[config.mk]
export PLATFORM = ihp-sg13g2
export DESIGN_NAME = rst_sequencer
export DESIGN_NICKNAME = d
export VERILOG_FILES = /design/src/rtl/rst_sequencer.sv
export SDC_FILE = /design/constraint.sdc
export NUM_CORES = 1
export LEC_CHECK = 0
export BUFFER_PORTS_ARGS = -buffer_cell sg13g2_buf_4
export CORE_MARGIN = 35
export CORE_UTILIZATION = 50
export CTS_CLUSTER_SIZE = 6
export DETAILED_ROUTE_END_ITERATION = 16
export GPL_TIMING_DRIVEN = 0
export PLACE_DENSITY_LB_ADDON = 0.15
export SYNTH_ARGS = -nofsm -noshare
export SYNTH_HDL_FRONTEND = slang
export SYNTH_SLANG_ARGS = --single-unit
[constraint.sdc]
create_clock -name sys_clk -period 2.1 [get_ports sys_clk]
set_input_delay 0 -clock sys_clk [delete_from_list [all_inputs] [get_ports sys_clk]]
set_output_delay 0 -clock sys_clk [all_outputs]
set_load 0.1 [all_outputs]
[src/rtl/rst_sequencer.sv]
// rst_sequencer -- power-up reset sequencer for an MMCM + IDELAYCTRL + core/app reset tree.
//
// Waits for MMCM lock, lets the clocks settle, pulses the IDELAYCTRL reset, waits for RDY
// (retrying on timeout), then releases the core reset and, after a further delay, the
// application reset. Lock loss or soft_rst restarts the whole sequence.
//
// Ports
//   sys_clk      in   sequencer clock (sys_clk0 domain)
//   sys_rst_n    in   asynchronous active-low reset
//   mmcm_locked  in   MMCM lock, asynchronous, double-flop synchronised internally
//   idelay_rdy   in   IDELAYCTRL RDY, asynchronous, double-flop synchronised internally
//   soft_rst     in   synchronous, level-sensitive restart request
//   idelay_rst   out  active-high IDELAYCTRL reset
//   core_rst     out  active-high core logic reset
//   app_rst      out  active-high application logic reset
//   seq_done     out  high only in RUN
//   seq_fail     out  high only in FAIL
//   seq_state    out  current state encoding (3 bits)
//   retry_count  out  IDELAYCTRL re-reset attempts in the current sequence (2 bits)

module rst_sequencer #(
   parameter int unsigned SETTLE_CYCLES     = 1024,
   parameter int unsigned IDELAY_RST_CYCLES = 64,
   parameter int unsigned RDY_TIMEOUT       = 4096,
   parameter int unsigned MAX_RETRIES       = 3,
   parameter int unsigned APP_DELAY         = 256
) (
   input  logic       sys_clk,
   input  logic       sys_rst_n,
   input  logic       mmcm_locked,
   input  logic       idelay_rdy,
   input  logic       soft_rst,
   output logic       idelay_rst,
   output logic       core_rst,
   output logic       app_rst,
   output logic       seq_done,
   output logic       seq_fail,
   output logic [2:0] seq_state,
   output logic [1:0] retry_count
);

   // Counter is sized for the longest dwell of any timed state.
   localparam int unsigned Max01     = (SETTLE_CYCLES > IDELAY_RST_CYCLES) ?
                                       SETTLE_CYCLES : IDELAY_RST_CYCLES;
   localparam int unsigned Max23     = (RDY_TIMEOUT > APP_DELAY) ? RDY_TIMEOUT : APP_DELAY;
   localparam int unsigned MaxCycles = (Max01 > Max23) ? Max01 : Max23;
   localparam int unsigned CntW      = $clog2(MaxCycles + 1);

   typedef logic [CntW-1:0] cnt_t;

   localparam cnt_t       SettleLast  = cnt_t'(SETTLE_CYCLES - 1);
   localparam cnt_t       IdlyLast    = cnt_t'(IDELAY_RST_CYCLES - 1);
   localparam cnt_t       TimeoutLast = cnt_t'(RDY_TIMEOUT - 1);
   localparam cnt_t       AppLast     = cnt_t'(APP_DELAY - 1);
   localparam cnt_t       CntMax      = cnt_t'(MaxCycles);
   localparam logic [1:0] RetryMax    = 2'(MAX_RETRIES);

   typedef enum logic [2:0] {
      StWaitLock = 3'd0,
      StSettle   = 3'd1,
      StIdlyRst  = 3'd2,
      StWaitRdy  = 3'd3,
      StCoreRel  = 3'd4,
      StRun      = 3'd5,
      StFail     = 3'd6
   } state_e;

   state_e     state_q, state_d;
   cnt_t       cnt_q, cnt_d;
   logic [1:0] retry_q, retry_d;
   logic [1:0] lock_sync_q, rdy_sync_q;
   logic       lock_s, rdy_s;
   logic       idelay_rst_q, idelay_rst_d;
   logic       core_rst_q, core_rst_d;
   logic       app_rst_q, app_rst_d;
   logic       seq_done_q, seq_done_d;
   logic       seq_fail_q, seq_fail_d;

   assign lock_s = lock_sync_q[1];
   assign rdy_s  = rdy_sync_q[1];

   // Next state and retry bookkeeping. Lock loss outranks soft_rst, which outranks the rest;
   // both land in WaitLock, so their relative order only matters for readability.
   always_comb begin
      state_d = state_q;
      retry_d = retry_q;
      if ((state_q != StWaitLock && !lock_s) || soft_rst) begin
         state_d = StWaitLock;
         retry_d = 2'd0;
      end else begin
         case (state_q)
            StWaitLock: begin
               if (lock_s) state_d = StSettle;
            end
            StSettle: begin
               if (cnt_q == SettleLast) state_d = StIdlyRst;
            end
            StIdlyRst: begin
               if (cnt_q == IdlyLast) state_d = StWaitRdy;
            end
            StWaitRdy: begin
               // RDY arriving on the timeout edge wins over the retry.
               if (rdy_s) begin
                  state_d = StCoreRel;
               end else if (cnt_q == TimeoutLast) begin
                  if (retry_q < RetryMax) begin
                     retry_d = retry_q + 2'd1;
                     state_d = StIdlyRst;
                  end else begin
                     state_d = StFail;
                  end
               end
            end
            StCoreRel: begin
               if (!rdy_s) begin
                  state_d = StIdlyRst;
               end else if (cnt_q == AppLast) begin
                  state_d = StRun;
               end
            end
            StRun: begin
               if (!rdy_s) state_d = StIdlyRst;
            end
            StFail: begin
               state_d = StFail;
            end
            default: begin
               state_d = StWaitLock;
               retry_d = 2'd0;
            end
         endcase
      end
   end

   // Dwell counter restarts on every state change and parks at its maximum in untimed states.
   always_comb begin
      cnt_d = cnt_q;
      if (state_d != state_q) begin
         cnt_d = '0;
      end else if (cnt_q != CntMax) begin
         cnt_d = cnt_q + cnt_t'(1);
      end
   end

   // Outputs are decoded from the next state and registered, so they line up with state_q.
   always_comb begin
      idelay_rst_d = state_d inside {StWaitLock, StSettle, StIdlyRst, StFail};
      core_rst_d   = !(state_d inside {StCoreRel, StRun});
      app_rst_d    = (state_d != StRun);
      seq_done_d   = (state_d == StRun);
      seq_fail_d   = (state_d == StFail);
   end

   always_ff @(posedge sys_clk or negedge sys_rst_n) begin
      if (!sys_rst_n) begin
         lock_sync_q  <= 2'b00;
         rdy_sync_q   <= 2'b00;
         state_q      <= StWaitLock;
         cnt_q        <= '0;
         retry_q      <= 2'd0;
         idelay_rst_q <= 1'b1;
         core_rst_q   <= 1'b1;
         app_rst_q    <= 1'b1;
         seq_done_q   <= 1'b0;
         seq_fail_q   <= 1'b0;
      end else begin
         lock_sync_q  <= {lock_sync_q[0], mmcm_locked};
         rdy_sync_q   <= {rdy_sync_q[0], idelay_rdy};
         state_q      <= state_d;
         cnt_q        <= cnt_d;
         retry_q      <= retry_d;
         idelay_rst_q <= idelay_rst_d;
         core_rst_q   <= core_rst_d;
         app_rst_q    <= app_rst_d;
         seq_done_q   <= seq_done_d;
         seq_fail_q   <= seq_fail_d;
      end
   end

   assign idelay_rst  = idelay_rst_q;
   assign core_rst    = core_rst_q;
   assign app_rst     = app_rst_q;
   assign seq_done    = seq_done_q;
   assign seq_fail    = seq_fail_q;
   assign seq_state   = state_q;
   assign retry_count = retry_q;

endmodule

==> out/qor.json, run 1 <==
{
  "hpwlAfterDp": {"value": 3719, "unit": "um"},
  "power_switching_share": {"value": 17.53, "unit": "%"},
  "cts_made_buffers": {"value": 5},
  "hold_path_class": {"value": "in -> reg"},
  "final_layout_size_suffix_gt1_share": {"value": 12.57, "unit": "%"},
  "power-per-cell-area": {"value": 347.4, "unit": "nW/um2"},
  "total_leakage_power": {"value": 0.1321, "unit": "uW"},
  "die_w": {"value": 142.8, "unit": "um"},
  "grt_start_max_net_pins": {"value": 9},
  "design.die.area": {"value": 20380, "unit": "um2"},
  "timing_startpoint_of_the_critical_path": {"value": "seq_state[1]$_DFF_PN0_"},
  "drt_iter0_markers": {"value": 104},
  "cts_max_level": {"value": 2},
  "slew_headroom": {"value": 87.72, "unit": "%"},
  "sequentialPowerShare": {"value": 71.9, "unit": "%"},
  "synth.yosys.warnings": {"value": 1},
  "rsz_0062_raised_after_global_routing": {"value": "false"},
  "clock_tree_from_tritoncts": {"value": "built"},
  "placer_s_final_routability_congestion_estimate": {"value": 0.4911},
  "numPortBuffers": {"value": 14},
  "end_kind": {"value": "flop"},
  "drt_pre_antenna_iters": {"value": 4},
  "final-max-slew-violation-count": {"value": 0},
  "count_of_nets_after_finishing": {"value": 197},
  "worstSetupPathType": {"value": "reg -> reg"},
  "post-route-drc-count": {"value": 0},
  "syn_nets": {"value": 164},
  "multiInputGateArea": {"value": 1188, "unit": "um2"},
  "top_level_ports": {"value": 15},
  "path_max_fanout": {"value": 8},
  "placementRows": {"value": 18},
  "maxClockFrequency": {"value": 529.6, "unit": "MHz"},
  "timing_worst_slew_pin_value": {"value": 308.0, "unit": "ps"},
  "timing.final.setup_violations": {"value": 0},
  "remaining_global_route_overflow": {"value": 0},
  "route.antenna.remaining_nets": {"value": 0},
  "worstPathRequired": {"value": 2150, "unit": "ps"},
  "relative_contribution_of_the_clock_network_to_total_power": {"value": 18.3, "unit": "%"},
  "clock_latency_on_the_worst_skew_pair": {"value": 190, "unit": "ps"},
  "clk_pin_slew_worst_paths": {"value": 50, "unit": "ps"},
  "hold_buffers": {"value": 2},
  "clk_path_buf_depth": {"value": 2},
  "ys_dominant_reg_cell": {"value": "dfrbpq_1"},
  "cp-start-kind": {"value": "flop"},
  "outcome": {"value": "complete, no violations"},
  "dr_total_vias": {"value": 1290},
  "antenna_violations_before_repair": {"value": 0},
  "setup_tns": {"value": 0, "unit": "ps"},
  "die_h": {"value": 142.8, "unit": "um"},
  "synthDistinctLibCells": {"value": 29},
  "grt_usage": {"value": 3.385, "unit": "%"},
  "area_delta_synth_final": {"value": 14.60, "unit": "%"},
  "timing.clock.skew": {"value": 6.104, "unit": "ps"},
  "floorplan.initialDensity": {"value": 53.68, "unit": "%"},
  "core_area": {"value": 4932, "unit": "um2"},
  "yosys_register_bits": {"value": 27},
  "post-route-min-period": {"value": 1888, "unit": "ps"},
  "post-cts-setup-buffers": {"value": 0},
  "n_antenna_cell": {"value": 0},
  "first_pass_grt_wire_length": {"value": 7891, "unit": "um"},
  "setup.reg_to_reg.worst_slack": {"value": 210, "unit": "ps"},
  "end_point_of_the_critical_path": {"value": "cnt_q[2]$_DFFE_PN0P_"},
  "final-seq-area": {"value": 1323, "unit": "um2"},
  "drt-total-wl": {"value": 4881, "unit": "um"},
  "via_per_inst": {"value": 6.754},
  "syn_area": {"value": 2647, "unit": "um2"},
  "number_of_max_cap_violations": {"value": 0},
  "detailed_place.area": {"value": 2923, "unit": "um2"},
  "fanout_violations": {"value": 0},
  "reg2reg_from": {"value": "seq_state[1]$_DFF_PN0_"},
  "syn-instance-count": {"value": 159},
  "crit_arrival": {"value": 1930, "unit": "ps"},
  "cts_root_buffer": {"value": "buf_4"},
  "post_synth.cell_area_avg": {"value": 16.65, "unit": "um2"},
  "grt_pass1_vias": {"value": 1271},
  "finish.utilization": {"value": 61.52, "unit": "%"},
  "p_int": {"value": 869.0, "unit": "uW"},
  "logic_gate_share_of_total_power": {"value": 9.8, "unit": "%"},
  "switchingPower": {"value": 184.8, "unit": "uW"},
  "wire_per_inst": {"value": 25.55, "unit": "um"},
  "post_cts_resize_count": {"value": 0},
  "critical_path.reg2reg.endpoint": {"value": "cnt_q[2]$_DFFE_PN0P_"},
  "timing_hold_violations_final": {"value": 0},
  "filler_cell_count": {"value": 262},
  "clock_sink_count": {"value": 27},
  "tapCellCount": {"value": 0},
  "synth_sequential_area_ratio": {"value": 49.97, "unit": "%"},
  "ir_worst_vdd": {"value": 4.530, "unit": "mV"},
  "r2r_cells": {"value": 10},
  "post-route-period-util": {"value": 89.91, "unit": "%"},
  "design_area": {"value": 3034, "unit": "um2"}
}
## cell type report
cell class,instances,area share (%)
sequential,27,43.60
multi-input combinational,113,39.17
timing repair buffer,26,10.17
clock buffer,5,2.392
buffer,7,2.333
inverter,12,2.153
clock inverter,1,0.1794
## cells in the final DEF (no fill, tap or decap)
| cell | n |
|---|---|
| nand2b_1 | 7 |
| a221oi_1 | 13 |
| xor2_1 | 3 |
| or4_1 | 2 |
| nand2_1 | 13 |
| or3_1 | 1 |
| inv_1 | 13 |
| a21o_2 | 1 |
| nand4_1 | 9 |
| dfrbpq_1 | 27 |
| o21ai_1 | 14 |
| or2_1 | 4 |
| nor2b_1 | 2 |
| nand3b_1 | 2 |
| dlygate4sd3_1 | 2 |
| xnor2_1 | 3 |
| nor2_1 | 10 |
| mux2_1 | 1 |
| buf_8 | 1 |
| nor4_1 | 4 |
| nor4_2 | 1 |
| buf_1 | 14 |
| buf_4 | 19 |
| a21oi_1 | 3 |
| nand3_1 | 6 |
| and2_1 | 4 |
| nor3_1 | 3 |
| and4_1 | 4 |
| buf_2 | 2 |
| and3_1 | 1 |
| a22oi_1 | 2 |
## per-stage QoR
step | power (uW) | std cells | setup slack (ps) | hold slack, ps
3_5_place_dp | 865.0 | 183 | 258.3 | 92.67
6_report | 1054 | 191 | 211.9 | 67.69
5_1_grt | 1090 | 191 | 79.61 | 74.87
2_1_floorplan | 828.8 | 159 | 404.8 | 32.23
3_3_place_gp | 856.8 | 173 | 441.1 | 92.26
4_1_cts | 1060 | 191 | 227.4 | 65.51
## per-layer routing
| metal | GRT usage (%) | wire length [um] |
|---|---|---|
| Metal2 | 7.836 | 2340 |
| Metal3 | 5.893 | 2315 |
| Metal4 | 0 | 201 |
| Metal5 | 0 | 24 |
## Yosys cell counts (3+ instances only)
library cell   n  area [um2]
buf_1          4       29.03
o21ai_1       14       127.0
a221oi_1      13       188.7
a21oi_1        3       27.22
nor4_1         4       43.55
xor2_1         3       43.55
or2_1          4       36.29
xnor2_1        3       43.55
dfrbpq_1      27        1323
nor3_1         3       27.22
and4_1         4       58.06
nand3_1        6       54.43
nand2_1       13       94.35
nor2_1        10       72.58
inv_1         12       65.32
nand4_1        9       97.98
nand2b_1       7       63.50
and2_1         4       36.29
## flip-flops by register name, summed over array words and instances, names as in the netlist
| register | count |
|---|---|
| cnt_q | 13 |
| core_rst | 1 |
| seq_state | 3 |
| seq_done | 1 |
| retry_count | 2 |
| lock_sync_q | 2 |
| seq_fail | 1 |
| idelay_rst | 1 |
| rdy_sync_q | 2 |
| app_rst | 1 |
## kinds of logic after synthesis
logic type / Yosys count / share of synthesized area, %
and+or+nand+nor: 73 / 26.59
muxes: 1 / 0.6854
AOI/OAI and AO/OA: 33 / 14.32
buffers and inverters: 19 / 5.141
xor gates and xnor gates: 6 / 3.290
DFF: 27 / 49.97
## worst max-delay path, stage by stage (launching register included)
cell      delay, ps
dfrbpq_1        190
buf_2            80
buf_1           160
inv_1           160
mux2_1          160
nand4_1         150
nand4_1         120
nand4_1         230
buf_2           160
buf_1           160
a221oi_1        180
## worst min path at each step
stage / slack (ps) / to / start / cells past startpoint
3_3_place_gp: 90 / rdy_sync_q[0]$_DFF_PN0_ / idelay_rdy / 1
5_1_grt: 70 / retry_count[0]$_DFFE_PN0P_ / soft_rst / 3
3_5_place_dp: 90 / lock_sync_q[0]$_DFF_PN0_ / mmcm_locked / 1
4_1_cts: 70 / retry_count[0]$_DFFE_PN0P_ / soft_rst / 3
6_report: 70 / retry_count[0]$_DFFE_PN0P_ / soft_rst / 3
2_1_floorplan: 30 / lock_sync_q[0]$_DFF_PN0_ / mmcm_locked / 0
## power by group through the flow
| stage | sequential [uW] | combinational (uW) | clock, uW |
|---|---|---|---|
| global placement | 766 | 91.2 | 0 |
| floorplan | 767 | 62.1 | 0 |
| finish | 757 | 103 | 193 |
| detailed placement | 766 | 98.7 | 0 |
| global route | 758 | 114 | 218 |
| CTS | 756 | 104 | 200 |
(Power assumes the default switching activity.)
==> run 2: changes to the inputs <==
--- a/config.mk
+++ b/config.mk
@@ -6,7 +6,6 @@
 export NUM_CORES = 1
 export LEC_CHECK = 0
 export BUFFER_PORTS_ARGS = -buffer_cell sg13g2_buf_4
-export CORE_MARGIN = 35
 export CORE_UTILIZATION = 50
 export CTS_CLUSTER_SIZE = 6
 export DETAILED_ROUTE_END_ITERATION = 16
==> constraint.sdc (replaced) <==
create_clock -name sys_clk -period 1.5 [get_ports sys_clk]
set_input_delay 0 -clock sys_clk [delete_from_list [all_inputs] [get_ports sys_clk]]
set_output_delay 0 -clock sys_clk [all_outputs]
set_load 0.1 [all_outputs]
==> out/qor.json, run 2 (synthesis results as in run 1) <==
{
  "route.antenna.remaining_nets": {"value": 0},
  "layout.cells.most_common": {"value": "buf_1"},
  "tapCellCount": {"value": 0},
  "count_of_nets_after_finishing": {"value": 234},
  "clock_sink_count": {"value": 27},
  "crit_arrival": {"value": 1640, "unit": "ps"},
  "top_level_ports": {"value": 15},
  "whs_path_cells": {"value": 3},
  "timing_worst_slew_pin_value": {"value": 280.7, "unit": "ps"},
  "n_antenna_cell": {"value": 0},
  "grt_pass1_vias": {"value": 1458},
  "design.die.area": {"value": 11610, "unit": "um2"},
  "number_of_max_cap_violations": {"value": 0},
  "metal3_layer_wire_length_in_the_routed_design": {"value": 2225, "unit": "um"},
  "remaining_global_route_overflow": {"value": 0},
  "cts_made_buffers": {"value": 5},
  "clock_latency_on_the_worst_skew_pair": {"value": 200, "unit": "ps"},
  "clk_pin_slew_worst_paths": {"value": 50, "unit": "ps"},
  "wire_per_inst": {"value": 23.26, "unit": "um"},
  "die_h": {"value": 107.8, "unit": "um"},
  "slew_headroom": {"value": 88.80, "unit": "%"},
  "finalPower": {"value": 1554, "unit": "uW"},
  "final_layout_size_suffix_gt1_share": {"value": 22.61, "unit": "%"},
  "drt_pre_antenna_iters": {"value": 4},
  "first_pass_grt_wire_length": {"value": 8560, "unit": "um"},
  "cts_max_level": {"value": 2},
  "grt_usage": {"value": 6.788, "unit": "%"},
  "end_kind": {"value": "flop"},
  "metal2_wirelength": {"value": 2626, "unit": "um"},
  "power-per-cell-area": {"value": 448.8, "unit": "nW/um2"},
  "final-max-slew-violation-count": {"value": 0},
  "placementRows": {"value": 18},
  "post-route-min-period": {"value": 1588, "unit": "ps"},
  "timing.clock.skew": {"value": 4.822, "unit": "ps"},
  "ir_worst_vdd": {"value": 5.662, "unit": "mV"},
  "antenna_violations_before_repair": {"value": 0},
  "outcome": {"value": "complete, but fails checks"},
  "finish.utilization": {"value": 70.20, "unit": "%"},
  "cts_root_buffer": {"value": "buf_4"},
  "r2r_cells": {"value": 9},
  "timing_hold_violations_final": {"value": 0},
  "floorplan.initialDensity": {"value": 53.68, "unit": "%"},
  "setup_tns": {"value": -875.1, "unit": "ps"},
  "maxClockFrequency": {"value": 629.8, "unit": "MHz"},
  "path_max_fanout": {"value": 8},
  "hpwlAfterDp": {"value": 3439, "unit": "um"},
  "largest_register_ffs": {"value": 13},
  "top_register": {"value": "cnt_q"},
  "cp-start-kind": {"value": "flop"},
  "hold_slack": {"value": 30.61, "unit": "ps"},
  "post-route-drc-count": {"value": 0},
  "setup_ws": {"value": -87.85, "unit": "ps"},
  "die_w": {"value": 107.8, "unit": "um"},
  "total_leakage_power": {"value": 0.1162, "unit": "uW"},
  "violations": {"value": "negative setup slack"},
  "drt_iter0_markers": {"value": 134},
  "clk_path_buf_depth": {"value": 2},
  "timing.final.setup_violations": {"value": 13},
  "drt-total-wl": {"value": 5350, "unit": "um"},
  "metal4_length": {"value": 495, "unit": "um"},
  "design_area": {"value": 3462, "unit": "um2"},
  "grt_start_max_net_pins": {"value": 9},
  "placer_s_final_routability_congestion_estimate": {"value": 0.4621},
  "fanout_violations": {"value": 0},
  "detailed_place.area": {"value": 2936, "unit": "um2"},
  "hold_path_class": {"value": "in -> reg"},
  "worstPathRequired": {"value": 1550, "unit": "ps"},
  "core_area": {"value": 4932, "unit": "um2"},
  "numPortBuffers": {"value": 14},
  "post-route-period-util": {"value": 105.9, "unit": "%"},
  "clock_tree_from_tritoncts": {"value": "built"},
  "mostFrequentLayoutCells": {"value": "buf_1, buf_4, dfrbpq_1"},
  "dr_total_vias": {"value": 1462},
  "area_delta_synth_final": {"value": 30.77, "unit": "%"},
  "via_per_inst": {"value": 6.357},
  "worstSetupPathType": {"value": "reg -> reg"},
  "rsz_0062_raised_after_global_routing": {"value": "true"}
}
-- run 2: cell count changes in the layout (fill, tap and decap cells not counted), moves of 2 or more --
cell	change
nor2_1	-2
buf_8	+2
dfrbpq_1	-11
a21oi_2	+2
buf_1	+30
dfrbpq_2	+11
nor2_2	+2
a21oi_1	-2
buf_2	+5
-- run 2: metal layers --
layer   global-route usage [%]  vias up  part of all wire, %
Metal2                   17.87      630                   49
Metal1                       -      750                    -
Metal3                   9.725       80                   42
Metal5                       0        -                0.037
Metal4                  0.6353        2                  9.3
-- run 2: metrics by stage --
stage               worst slack, ps  instances
detailed placement           -386.4        182
floorplan                     14.44        159
finish                       -87.85        230
global route                 -195.8        230
global placement             -186.8        173
CTS                          -32.95        226
-- run 2: area by class of cell --
cell class,count,area [um2]
Fill cell,223,1470
Clock inverter,1,5.443
Inverter,12,70.76
Sequential cell,27,1343
Multi-Input combinational cell,113,1221
Clock buffer,7,87.09
Buffer,7,87.09
Timing Repair Buffer,63,647.7
-- run 2: worst paths after layout --
| path | slack (ps) | to | start |
|---|---|---|---|
| max | -90 | cnt_q[1]$_DFFE_PN0P_ | cnt_q[5]$_DFFE_PN0P_ |
| min | 30 | retry_count[0]$_DFFE_PN0P_ | soft_rst |
| max reg2reg | -90 | cnt_q[1]$_DFFE_PN0P_ | cnt_q[5]$_DFFE_PN0P_ |
| min reg2reg | 200 | lock_sync_q[1]$_DFF_PN0_ | lock_sync_q[0]$_DFF_PN0_ |
| max in group asynchronous | 1000 | seq_done$_DFF_PN0_ | sys_rst_n |
| min in group asynchronous | 150 | cnt_q[2]$_DFFE_PN0P_ | sys_rst_n |
-- run 2: critical path, stage by stage, from the launching register on --
cell and delay [ps]:
dfrbpq_2 210, buf_1 90, and4_1 200, nand2_1 130
o21ai_1 150, nand4_1 170, a21o_2 190, buf_8 90
buf_16 70, a221oi_1 150
-- run 2: power by group --
part           total [uW]  internal [uW]  switching, uW
combinational         215            104            111
sequential           1050           1030           16.7
clock                 290            140            150
-- run 2: repair_timing --
item / in CTS / in global routing
gates resized for setup: 19 / 10
hold buffers: 2 / 0
hold endpoints to repair: 2 / 0
setup endpoints to repair: 16 / 16
pin swaps: 15 / 10
setup buffers: 34 / 4
